--- src/rtl/and_or_sched.sv ---
// Round-robin scheduler sharing one (a & b) | c unit among N requesters; SETTLE+2 cycles per request.
// Requests wait (level-held) while busy; operands latched at grant, response is a one-cycle strobe.
module and_or_sched #(
    parameter int N      = 4,
    parameter int SETTLE = 2,
    parameter int CW     = 3
) (
    input  logic         clk,
    input  logic         rst_n,
    input  logic [N-1:0] req,
    input  logic [N-1:0] a_in,
    input  logic [N-1:0] b_in,
    input  logic [N-1:0] c_in,
    output logic [N-1:0] gnt,
    output logic [N-1:0] rsp_valid,
    output logic         rsp_y,
    output logic         busy,
    output logic         unit_a,
    output logic         unit_b,
    output logic         unit_c,
    input  logic         unit_y
);

    localparam int PW = $clog2(N);

    typedef enum logic [1:0] {IDLE, DRIVE, RESP} state_t;

    state_t        state, state_n;
    logic [PW-1:0] ptr, ptr_n;
    logic [PW-1:0] win_idx, win_idx_n;
    logic [CW-1:0] cnt, cnt_n;
    logic [N-1:0]  gnt_n, rsp_valid_n;
    logic          rsp_y_n, busy_n;
    logic          unit_a_n, unit_b_n, unit_c_n;

    logic          found;
    logic [PW-1:0] win;
    logic [N-1:0]  win_oh;
    int            idx;

    // Search starts at ptr and wraps, so the first hit is the round-robin winner.
    always_comb begin
        found  = 1'b0;
        win    = '0;
        idx    = 0;
        for (int k = 0; k < N; k++) begin
            idx = int'(ptr) + k;
            if (idx >= N) idx = idx - N;
            if (!found && req[idx]) begin
                found = 1'b1;
                win   = PW'(idx);
            end
        end
        win_oh      = '0;
        win_oh[win] = 1'b1;
    end

    always_comb begin
        state_n     = state;
        ptr_n       = ptr;
        win_idx_n   = win_idx;
        cnt_n       = cnt;
        gnt_n       = gnt;
        rsp_valid_n = rsp_valid;
        rsp_y_n     = rsp_y;
        unit_a_n    = unit_a;
        unit_b_n    = unit_b;
        unit_c_n    = unit_c;
        case (state)
            IDLE: begin
                if (found) begin
                    gnt_n     = win_oh;
                    win_idx_n = win;
                    unit_a_n  = a_in[win];
                    unit_b_n  = b_in[win];
                    unit_c_n  = c_in[win];
                    cnt_n     = CW'(SETTLE - 1);
                    state_n   = DRIVE;
                end
            end
            DRIVE: begin
                if (cnt != '0) begin
                    cnt_n = cnt - 1'b1;
                end else begin
                    rsp_y_n     = unit_y;
                    rsp_valid_n = gnt;
                    state_n     = RESP;
                end
            end
            RESP: begin
                rsp_valid_n = '0;
                gnt_n       = '0;
                // Advance past the served requester even if it keeps requesting.
                ptr_n       = (win_idx == PW'(N - 1)) ? '0 : win_idx + 1'b1;
                state_n     = IDLE;
            end
            default: state_n = IDLE;
        endcase
        busy_n = (state_n != IDLE);
    end

    always_ff @(posedge clk or negedge rst_n) begin
        if (!rst_n) begin
            state     <= IDLE;
            ptr       <= '0;
            win_idx   <= '0;
            cnt       <= '0;
            gnt       <= '0;
            rsp_valid <= '0;
            rsp_y     <= 1'b0;
            busy      <= 1'b0;
            unit_a    <= 1'b0;
            unit_b    <= 1'b0;
            unit_c    <= 1'b0;
        end else begin
            state     <= state_n;
            ptr       <= ptr_n;
            win_idx   <= win_idx_n;
            cnt       <= cnt_n;
            gnt       <= gnt_n;
            rsp_valid <= rsp_valid_n;
            rsp_y     <= rsp_y_n;
            busy      <= busy_n;
            unit_a    <= unit_a_n;
            unit_b    <= unit_b_n;
            unit_c    <= unit_c_n;
        end
    end

endmodule

--- config.mk ---
export PLATFORM = ihp-sg13g2
export DESIGN_NAME = and_or_sched
export DESIGN_NICKNAME = d
export VERILOG_FILES = /design/src/rtl/and_or_sched.sv
export SDC_FILE = /design/constraint.sdc
export NUM_CORES = 1
export LEC_CHECK = 0
export BUFFER_PORTS_ARGS = -buffer_cell sg13g2_buf_4
export CAP_MARGIN = 5
export CELL_PAD_IN_SITES_DETAIL_PLACEMENT = 2
export CELL_PAD_IN_SITES_GLOBAL_PLACEMENT = 2
export CORE_MARGIN = 20
export CORE_UTILIZATION = 33
export DETAILED_ROUTE_END_ITERATION = 6
export GPL_ROUTABILITY_DRIVEN = 0
export PLACE_DENSITY = 0.81
export RECOVER_POWER = 50
export SLEW_MARGIN = 0
export SYNTH_ARGS = -nofsm -noshare
export SYNTH_HDL_FRONTEND = slang
export SYNTH_SLANG_ARGS = --single-unit
--- constraint.sdc ---
create_clock -name clk -period 1.3 [get_ports clk]
set_input_delay 0.065 -clock clk [delete_from_list [all_inputs] [get_ports clk]]
set_output_delay 0.065 -clock clk [all_outputs]
set_load 0.02 [all_outputs]
### Word-level counts from Yosys, hierarchy flattened

Cells that the tools add are included.

| storage, ports and cells | value |
|---|---|
| flip-flop bits (word level) | 22 |
| input port bits | 19 |
| output and inout port bits | 13 |
| word-level logic and storage cells | 98 |

| operators by class | value |
|---|---|
| add/subtract/negate cells | 9 |
| order comparisons | 10 |
| equality and inequality tests | 6 |
| multiplexer cells | 43 |
| bitwise operators | 1 |
| reduce and logical (&&, ||, !) cells | 18 |

Operators with widths:

| cell | number |
|---|---|
| $lt A32 B4 Y1 const B | 4 |
| $mux W32 | 4 |
| $mux W1 | 16 |
| $pmux W4 S2 | 2 |
| $bmux W1 S2 | 7 |
| $mux W2 | 7 |
| $sub A3 B3 Y4 const B | 3 |
| $ge A3 B3 Y1 const B | 3 |
| $mux W4 | 2 |
| $reduce_and A2 Y1 | 4 |
| $reduce_bool A2 Y1 | 4 |
| $add A2 B2 Y3 const B | 2 |
| $mux W3 | 2 |
| $ne A2 B2 Y1 const B | 3 |
| $pmux W3 S2 | 1 |
| $eq A2 B2 Y1 const B | 2 |
| $logic_and A1 B1 Y1 | 4 |
| $pmux W2 S2 | 1 |
| $sub A2 B3 Y4 const B | 1 |
| $add A2 B1 Y3 const B | 1 |
| $ge A2 B3 Y1 const B | 1 |
| $logic_not A1 Y1 | 3 |
| $lt A2 B3 Y1 const B | 1 |
| $reduce_and A3 Y1 | 1 |
| 8 further kinds | 8 |

### Depth between registers and ports, before layout

Gate-level depths: netlist (run 1).

| logic depth | value |
|---|---|
| depth after elaboration | 21 |
| depth in mapped cells | 6 |
| mapped depth without buffers | 5 |

### Worst setup path after synthesis (run 1)

No wires, ideal clock.

| path | value |
|---|---|
| path kind | flip-flop to flip-flop |
| start point | register ptr[1] |
| end point | register unit_a |
| setup time | 0.138 ns |
| data arrival time | 0.861 ns |
| required time | 1.162 ns |
| slack | 0.301 ns |
| cell stages (with the launch flop) | 7 |
| path buffers | 1 |
| clock period less this slack | 0.999 ns |
| cell sequence | dfrbpq_1 nand2_2 a21o_2 nand3b_1 buf_4 mux2_1 a221oi_1 |

| on the way | value |
|---|---|
| word-level cells in the longest chain between the ends | 17 |
| elaborated cells between the ends (all ways) | 44 |
| those cells by class | 7 x add/sub; 4 x order compare; 26 x mux; 7 x reduce/logical |

RTL lines:

| element | line | RTL |
|---|---|---|
| from (decl) | 29 | `logic [PW-1:0] ptr, ptr_n;` |
| from (signal assigned) | 117 | `ptr <= ptr_n;` |
| parallel branches: the longest is 17 deep, another holds $sub A3 B3 Y4 | n/a |  |
| to (signal assigned) | 124 | `unit_a <= unit_a_n;` |
| to (decl) | 18 | `output logic unit_a,` |

Parallel ways; which one is timed is not known. The select of a mux whose other input is x is not followed.
A chain may end at the register's enable or synchronous reset.

### Worst setup path in the final report (run 1)

Ends and elaborated chain as after synthesis.

==> impl_metrics.csv, run 1 <==
group,metric,value,unit
detailed_routing,wl_per_cell,28.1,µm
detailed_routing,wl_metal2,2510,µm
critical_path,end_kind,"register",
global_routing,grt_util_metal4,0,%
layout,fin_nets,179,
floorplanning,dieHeight,117,µm
yosys,synthFlopType,"dfrbpq_1",
placement,place_ws,23.2,ps
critical_path,critPathMaxFanout,6,
floorplanning,rows,19,
timing,drv_slew,0,
timing,fanout_violations,0,
clock_tree,cts_max_path_buffers,2,
global_routing,grt_max_degree,9,
floorplanning,die_width,117,µm
yosys,syn_area_per_cell,17.0,µm²
power_and_ir_drop,intPower,0.00186,W
floorplanning,io_pins,32,
floorplanning,tapCellCount,0,
yosys,synth_area,0.00196,mm²
yosys,synth_top_cell_area_share,55.1,%
timing,fin_crit_sh,92.4,%
timing,fin_tns_setup,0,ps
timing,fin_crit,1200,ps
global_routing,busiest_layer,"Metal2",
floorplanning,start_util,35.5,%
placement,hpwl,3620,µm
power_and_ir_drop,vdd_ir_drop_max,4.80,mV
yosys,syn_inst,115,
power_and_ir_drop,clkPwrFrac,11.3,%
detailed_routing,wl_metal4,59,µm
timing,layout_setup_ws,99.1,ps
detailed_routing,metal3_length,1930,µm
power_and_ir_drop,switching_power,0.000804,W
yosys,synth.top_cells.by_area,"dfrbpq_1, nand2_1, o21ai_1",
clock_tree,cts.repair.resized,0,
detailed_routing,drc_errors,0,
yosys,ys_seq_area_share,55.1,%
layout,drive_gt1_share,20.6,%
floorplanning,core,0.00552,mm²
detailed_routing,drt-pass1-iter-count,4,
power_and_ir_drop,switching_share,30.2,%
global_routing,use_metal2,12.0,%
global_routing,gr-total-overflow,0,
yosys,synth.distinct_cells,26,
timing,finClkSkew,4.43,ps
run_status,status,"complete, no violations",
global_routing,grt_use_metal3,7.24,%
detailed_routing,drt_iter0_drc,22,
clock_tree,root_buffer,"buf_4",
power_and_ir_drop,cellPowerDensity,1070,mW/mm²
critical_path,worstSetupPathType,"register to register",
detailed_routing,wl,4500,µm
layout,final_util,45.1,%
hold_path,hold_start,"unit_y",
clock_tree,cts_tree,"done",
critical_path,crit_required,1360,ps
power_and_ir_drop,leakagePower,198,nW
layout,final_common_cell,"buf_4",
global_routing,antenna_found_initial,0,
layout,antenna_cells,0,
critical_path,start_kind,"register",
layout,layout_common_cells,"buf_4, dfrbpq_1, nand2_1, inv_1, buf_1",
placement,io_buffer_count,31,
timing,hold_viol,0,
timing,rsz0062_at_grt,"false",
clock_tree,htree_levels,2,
clock_tree,cts_setup_buffers,0,
power_and_ir_drop,seqPwrFrac,54.3,%
timing,tightest_slew,291,ps
global_routing,first_global_vias,1033,
detailed_routing,vias,961,
floorplanning,dieArea,0.0137,mm²
hold_path,hp-class,"input pin to register",
timing,relSlewSlack,88.4,%
layout,area_delta_synth_final,27.2,%
detailed_routing,ant_nets,0,
yosys,netlist.top_cell.by_area,"dfrbpq_1",
placement,place_area,0.00243,mm²
global_routing,grt_pass1_wl,7030,µm
critical_path,critPathLaunch,"ptr[1]$_DFFE_PN0P_",
timing,fmax,0.833,GHz
clock_tree,cts_sinks,22,
global_routing,grt_usage,4.66,%
clock_tree,worstSkewPairLatency,190,ps
power_and_ir_drop,combinationalPowerShare,34.5,%
critical_path,worst_ep_arrival_time,1260,ps
detailed_routing,routed_via_density,6.01,
clock_tree,numCtsBuffers,5,
critical_path,reg2reg_from,"ptr[1]$_DFFE_PN0P_",
timing,setup_violations,0,
flow_run,max-cap-violations,0,
yosys,ys_ff_latch,22,
yosys,yosys_warnings,1,
yosys,syn_nets,134,
clock_tree,hold_buffers,0,
layout,fin_area,0.00249,mm²
clock_tree,clk_pin_slew,40,ps
## power groups by stage
stage | clock (W) | combinational (W) | sequential [W]
floorplan | 0 | 0.000478 | 0.00151
global placement | 0 | 0.000911 | 0.00145
detailed placement | 0 | 0.000950 | 0.00146
CTS | 0.000304 | 0.000955 | 0.00145
global route | 0.000336 | 0.00101 | 0.00147
finish | 0.000300 | 0.000919 | 0.00145
## layout make-up
class,instances,area [µm²]
fill,367,3030
sequential,22,1080
multi-input combinational,76,775
timing repair buffer,40,472
inverter,15,81.6
clock buffer,5,72.6
clock inverter,2,10.9
## registers in the layout, indices dropped and copies added, names as in the netlist
| signal | flops |
|---|---|
| gnt | 4 |
| rsp_valid | 4 |
| cnt | 3 |
| ptr | 2 |
| state | 2 |
| win_idx | 2 |
| busy | 1 |
| rsp_y | 1 |
| unit_a | 1 |
| unit_b | 1 |
| unit_c | 1 |
## final timing paths
path / to / slack, ps / cells past startpoint
max in group asynchronous: gnt[1]$_DFFE_PN0P_ / 810 / 2
min reg2reg: rsp_valid[3]$_DFFE_PN0P_ / 300 / 2
max: unit_a$_DFFE_PN0P_ / 100 / 7
min: rsp_y$_DFFE_PN0P_ / 70 / 2
min in group asynchronous: rsp_y$_DFFE_PN0P_ / 190 / 1
max reg2reg: unit_a$_DFFE_PN0P_ / 100 / 7
## worst max-delay path, cell delays in order, from the launching register on
cell,delay (ps)
dfrbpq_1,250
nand2_2,80
a21o_2,180
nand3b_1,60
buf_4,110
buf_1,90
mux2_1,170
a221oi_1,130
## metal layers
layer | up-vias | part of all wire, %
Metal1 | 500 | -
Metal3 | 7 | 43
Metal2 | 454 | 56
Metal4 | 0 | 1.3
Metal5 | - | 0
## synth_stat cells (2+ instances only)
| library cell | instances |
|---|---|
| inv_1 | 15 |
| nor3_1 | 3 |
| or3_1 | 3 |
| a22oi_1 | 2 |
| a221oi_1 | 7 |
| a21o_1 | 2 |
| mux2_1 | 4 |
| a21oi_1 | 2 |
| and2_1 | 4 |
| dfrbpq_1 | 22 |
| o21ai_1 | 14 |
| nand2_1 | 18 |
| nor2b_1 | 3 |
| nand2b_1 | 4 |
## stage by stage
step	std cells	hold slack [ps]	total power [W]
floorplan	115	162	0.00199
global placement	150	264	0.00236
detailed placement	150	266	0.00241
CTS	157	63.7	0.00271
global route	160	52.5	0.00282
finish	160	69.6	0.00266
## kinds of logic after synthesis
group,Yosys count,share of synthesized area [%]
AOI/OAI and AO/OA,28,15.8
xor gates and xnor gates,1,0.741
buffers and inverters,17,5.38
DFF,22,55.1
muxes,4,3.71
and+or+nand+nor,43,19.4
Power figures use the tool's default switching activity.
==> run 2: changes to the inputs <==
CORE_UTILIZATION = 36   (was 33)
PLACE_DENSITY = 0.87   (was 0.81)
TNS_END_PERCENT = 50   (was unset)
clock period = 1.4 ns   (was 1.3 ns; I/O delays follow)
==> impl_metrics.csv, run 2 (synthesis results as in run 1) <==
group,metric,value,unit
run_status,status,"complete, no violations",
critical_path,critPathMaxFanout,7,
clock_tree,cts_setup_buffers,0,
flow_run,max-cap-violations,0,
floorplanning,dieHeight,114,µm
critical_path,start_kind,"register",
floorplanning,rows,18,
timing,drv_slew,0,
clock_tree,htree_levels,2,
timing,fanout_violations,0,
detailed_routing,wl,4690,µm
clock_tree,cts_tree,"done",
timing,relSlewSlack,86.6,%
global_routing,grt_pass1_wl,7400,µm
detailed_routing,wl_per_cell,29.9,µm
clock_tree,clk_pin_slew,40,ps
timing,finClkSkew,1.89,ps
detailed_routing,wl_metal2,2680,µm
hold_path,hold_depth,2,
global_routing,first_global_vias,1072,
critical_path,worstSetupPathType,"register to register",
layout,area_delta_synth_final,25.7,%
timing,fin_tns_setup,0,ps
clock_tree,numCtsBuffers,5,
global_routing,gr-total-overflow,0,
power_and_ir_drop,leakagePower,167,nW
detailed_routing,routed_via_density,6.03,
timing,fin_crit_sh,88.7,%
layout,top_regs,"gnt x4, rsp_valid x4, cnt x3",
placement,place_ws,166,ps
detailed_routing,drt-pass1-iter-count,4,
global_routing,grt_max_degree,9,
placement,io_buffer_count,31,
detailed_routing,drc_errors,0,
clock_tree,hold_buffers,0,
layout,layout_common_cells,"buf_4, dfrbpq_1, nand2_1, inv_1, o21ai_1",
clock_tree,cts_max_path_buffers,2,
floorplanning,tapCellCount,0,
layout,drive_gt1_share,20.4,%
layout,regArea,0.00108,mm²
clock_tree,root_buffer,"buf_4",
timing,fmax,0.805,GHz
placement,hpwl,3790,µm
timing,rsz0062_at_grt,"false",
detailed_routing,wl_metal4,39,µm
critical_path,rr_worst_depth,5,
detailed_routing,ant_nets,0,
floorplanning,die_width,114,µm
floorplanning,io_pins,32,
critical_path,r2r_slack,160,ps
detailed_routing,vias,947,
layout,fillers,324,
critical_path,crit_required,1450,ps
timing,hold_viol,0,
global_routing,antenna_found_initial,0,
power_and_ir_drop,cellPowerDensity,994,mW/mm²
timing,setup_violations,0,
floorplanning,dieArea,0.0129,mm²
power_and_ir_drop,vdd_ir_drop_max,7.84,mV
critical_path,worst_ep_arrival_time,1290,ps
clock_tree,cts_sinks,22,
clock_tree,cts.repair.resized,0,
timing,tightest_slew,335,ps
floorplanning,start_util,39.2,%
layout,final_common_cell,"buf_4",
detailed_routing,drt_iter0_drc,39,
layout,fin_nets,176,
layout,antenna_cells,0,
timing,fin_crit,1240,ps
floorplanning,core,0.00500,mm²
critical_path,end_kind,"register",
global_routing,grt_usage,5.36,%
clock_tree,worstSkewPairLatency,190,ps
timing,layout_setup_ws,158,ps
hold_path,hp-class,"input pin to register",
layout,multi_input_area,775,µm²
detailed_routing,metal3_length,1960,µm
## run 2: stage by stage
stage               instance area (µm²)  cells  hold slack, ps  util [%]  total power (W)
finish                             2460    157            76.1      49.2          0.00245
CTS                                2510    157            74.6      50.3          0.00252
global route                       2460    157            66.7      49.2          0.00260
global placement                   2430    150             270      48.6          0.00219
detailed placement                 2430    150             275      48.6          0.00224
floorplan                          1960    115             167         -          0.00185
## run 2: cell type report
class | count | area share (%)
clock inverter | 2 | 0.442
timing repair buffer | 37 | 18.0
inverter | 15 | 3.32
sequential | 22 | 43.8
multi-input combinational | 76 | 31.5
clock buffer | 5 | 2.95
## run 2: metal layers
metal / GRT usage (%) / vias up / part of all wire [%]
Metal3: 7.87 / 2 / 42
Metal5: 0 / - / 0
Metal2: 14.4 / 450 / 57
Metal4: 0 / 0 / 0.83
Metal1: - / 495 / -
## run 2: path summary, 6_finish.rpt
check,from,end
max in group asynchronous,rst_n,rsp_valid[1]$_DFFE_PN0P_
max reg2reg,ptr[1]$_DFFE_PN0P_,unit_c$_DFFE_PN0P_
min,unit_y,rsp_y$_DFFE_PN0P_
max,ptr[1]$_DFFE_PN0P_,unit_c$_DFFE_PN0P_
min reg2reg,rsp_valid[1]$_DFFE_PN0P_,rsp_valid[1]$_DFFE_PN0P_
min in group asynchronous,rst_n,cnt[2]$_DFFE_PN0P_
## run 2: critical path, cell delays in order, from the launching register on
cell      delay [ps]
dfrbpq_1         230
nand2_2           60
a21o_2           140
nand3b_1         310
mux2_1           210
a221oi_1         140
## run 2: power by group
part,total [W],internal [W],switching [W]
Clock,0.000271,0.000136,0.000135
Sequential,0.00135,0.00121,0.000131
Combinational,0.000830,0.000359,0.000472
==> run 3: changes to the inputs <==
clock period = 1.45 ns   (was 1.4 ns; I/O delays follow)
==> impl_metrics.csv, run 3 (synthesis results as in run 1) <==
group,metric,value,unit
floorplanning,tapCellCount,0,
timing,whs,90.1,ps
floorplanning,dieArea,0.0129,mm²
timing,fin_tns_setup,0,ps
placement,io_buffer_count,31,
global_routing,antenna_found_initial,0,
layout,layout_common_cells,"buf_4, dfrbpq_1, nand2_1, inv_1, o21ai_1",
global_routing,grt_pass1_wl,7330,µm
layout,area_delta_synth_final,25.7,%
power_and_ir_drop,cellPowerDensity,960,mW/mm²
floorplanning,io_pins,32,
layout,fillers,335,
detailed_routing,routed_via_density,5.90,
layout,antenna_cells,0,
floorplanning,dieHeight,114,µm
clock_tree,cts_tree,"done",
global_routing,gr-total-overflow,0,
floorplanning,rows,18,
detailed_routing,drt_iter0_drc,27,
clock_tree,numCtsBuffers,5,
timing,finClkSkew,3.39,ps
layout,final_util,49.2,%
timing,fin_crit,1260,ps
global_routing,grt_max_degree,9,
layout,fin_area,0.00246,mm²
clock_tree,cts_setup_buffers,0,
detailed_routing,vias,926,
timing,setup_violations,0,
layout,regArea,0.00108,mm²
floorplanning,start_util,39.2,%
timing,fin_crit_sh,86.7,%
critical_path,worst_ep_arrival_time,1300,ps
layout,drive_gt1_share,20.4,%
timing,fanout_violations,0,
layout,multi_input_area,775,µm²
power_and_ir_drop,vdd_ir_drop_max,9.66,mV
placement,place_area,0.00243,mm²
clock_tree,cts_sinks,22,
clock_tree,hold_buffers,0,
layout,top_regs,"gnt x4, rsp_valid x4, cnt x3",
timing,hold_viol,0,
clock_tree,cts_max_path_buffers,2,
critical_path,critPathMaxFanout,7,
layout,final_common_cell,"buf_4",
floorplanning,core,0.00500,mm²
global_routing,grt_usage,5.22,%
placement,place_ws,190,ps
hold_path,hp-class,"input pin to register",
floorplanning,die_width,114,µm
clock_tree,clk_pin_slew,40,ps
timing,tightest_slew,345,ps
timing,relSlewSlack,86.3,%
placement,hpwl,3650,µm
clock_tree,htree_levels,2,
global_routing,first_global_vias,1064,
timing,fmax,0.796,GHz
detailed_routing,drt-pass1-iter-count,4,
critical_path,start_kind,"register",
timing,rsz0062_at_grt,"false",
clock_tree,root_buffer,"buf_4",
timing,drv_slew,0,
power_and_ir_drop,leakagePower,165,nW
flow_run,max-cap-violations,0,
detailed_routing,wl,4500,µm
run_status,status,"complete, no violations",
detailed_routing,drc_errors,0,
critical_path,crit_required,1500,ps
timing,layout_setup_ws,193,ps
clock_tree,cts.repair.resized,0,
critical_path,worstSetupPathType,"register to register",
critical_path,end_kind,"register",
detailed_routing,ant_nets,0,
layout,fin_nets,176,
detailed_routing,wl_per_cell,28.7,µm
clock_tree,worstSkewPairLatency,190,ps
==> run 3: metal layers <==
layer,wire (µm),GRT usage [%]
Metal2,2590,13.6
Metal3,1920,7.98
Metal5,0,0
Metal4,0,0
==> run 3: worst max-delay path: stages, from the launching register on <==
cell      delay, ps
dfrbpq_1        240
nand2_2          70
a21o_2          140
nand3b_1        310
mux2_1          210
a221oi_1        140
==> run 3: layout make-up <==
class | instances | area share (%)
sequential | 22 | 43.8
clock inverter | 2 | 0.442
multi-input combinational | 76 | 31.5
timing repair buffer | 37 | 18.0
clock buffer | 5 | 2.95
inverter | 15 | 3.32
==> run 3: final timing paths <==
check                                         startpoint                        to  slack, ps  cells past startpoint
worst min register to register  rsp_valid[0]$_DFFE_PN0P_  rsp_valid[0]$_DFFE_PN0P_        300                      2
worst max-delay path                  ptr[1]$_DFFE_PN0P_        unit_b$_DFFE_PN0P_        190                      5
min in group asynchronous                          rst_n         rsp_y$_DFFE_PN0P_        170                      1
max in group asynchronous                          rst_n  rsp_valid[2]$_DFFE_PN0P_        980                      2
worst max register to register        ptr[1]$_DFFE_PN0P_        unit_b$_DFFE_PN0P_        190                      5
worst min-delay path                              unit_y         rsp_y$_DFFE_PN0P_         90                      2
==> run 3: report_power, final <==
group / switching, W / total (W) / internal [W]
clock network: 0.000133 / 0.000264 / 0.000131
logic: 0.000455 / 0.000802 / 0.000347
registers: 0.000124 / 0.00130 / 0.00117
==> run 3: metrics by stage <==
stage	std cells	total power (W)
after floorplan	115	0.00178
after global placement	150	0.00211
after detailed placement	150	0.00216
after CTS	157	0.00243
after global routing	157	0.00250
final	157	0.00236
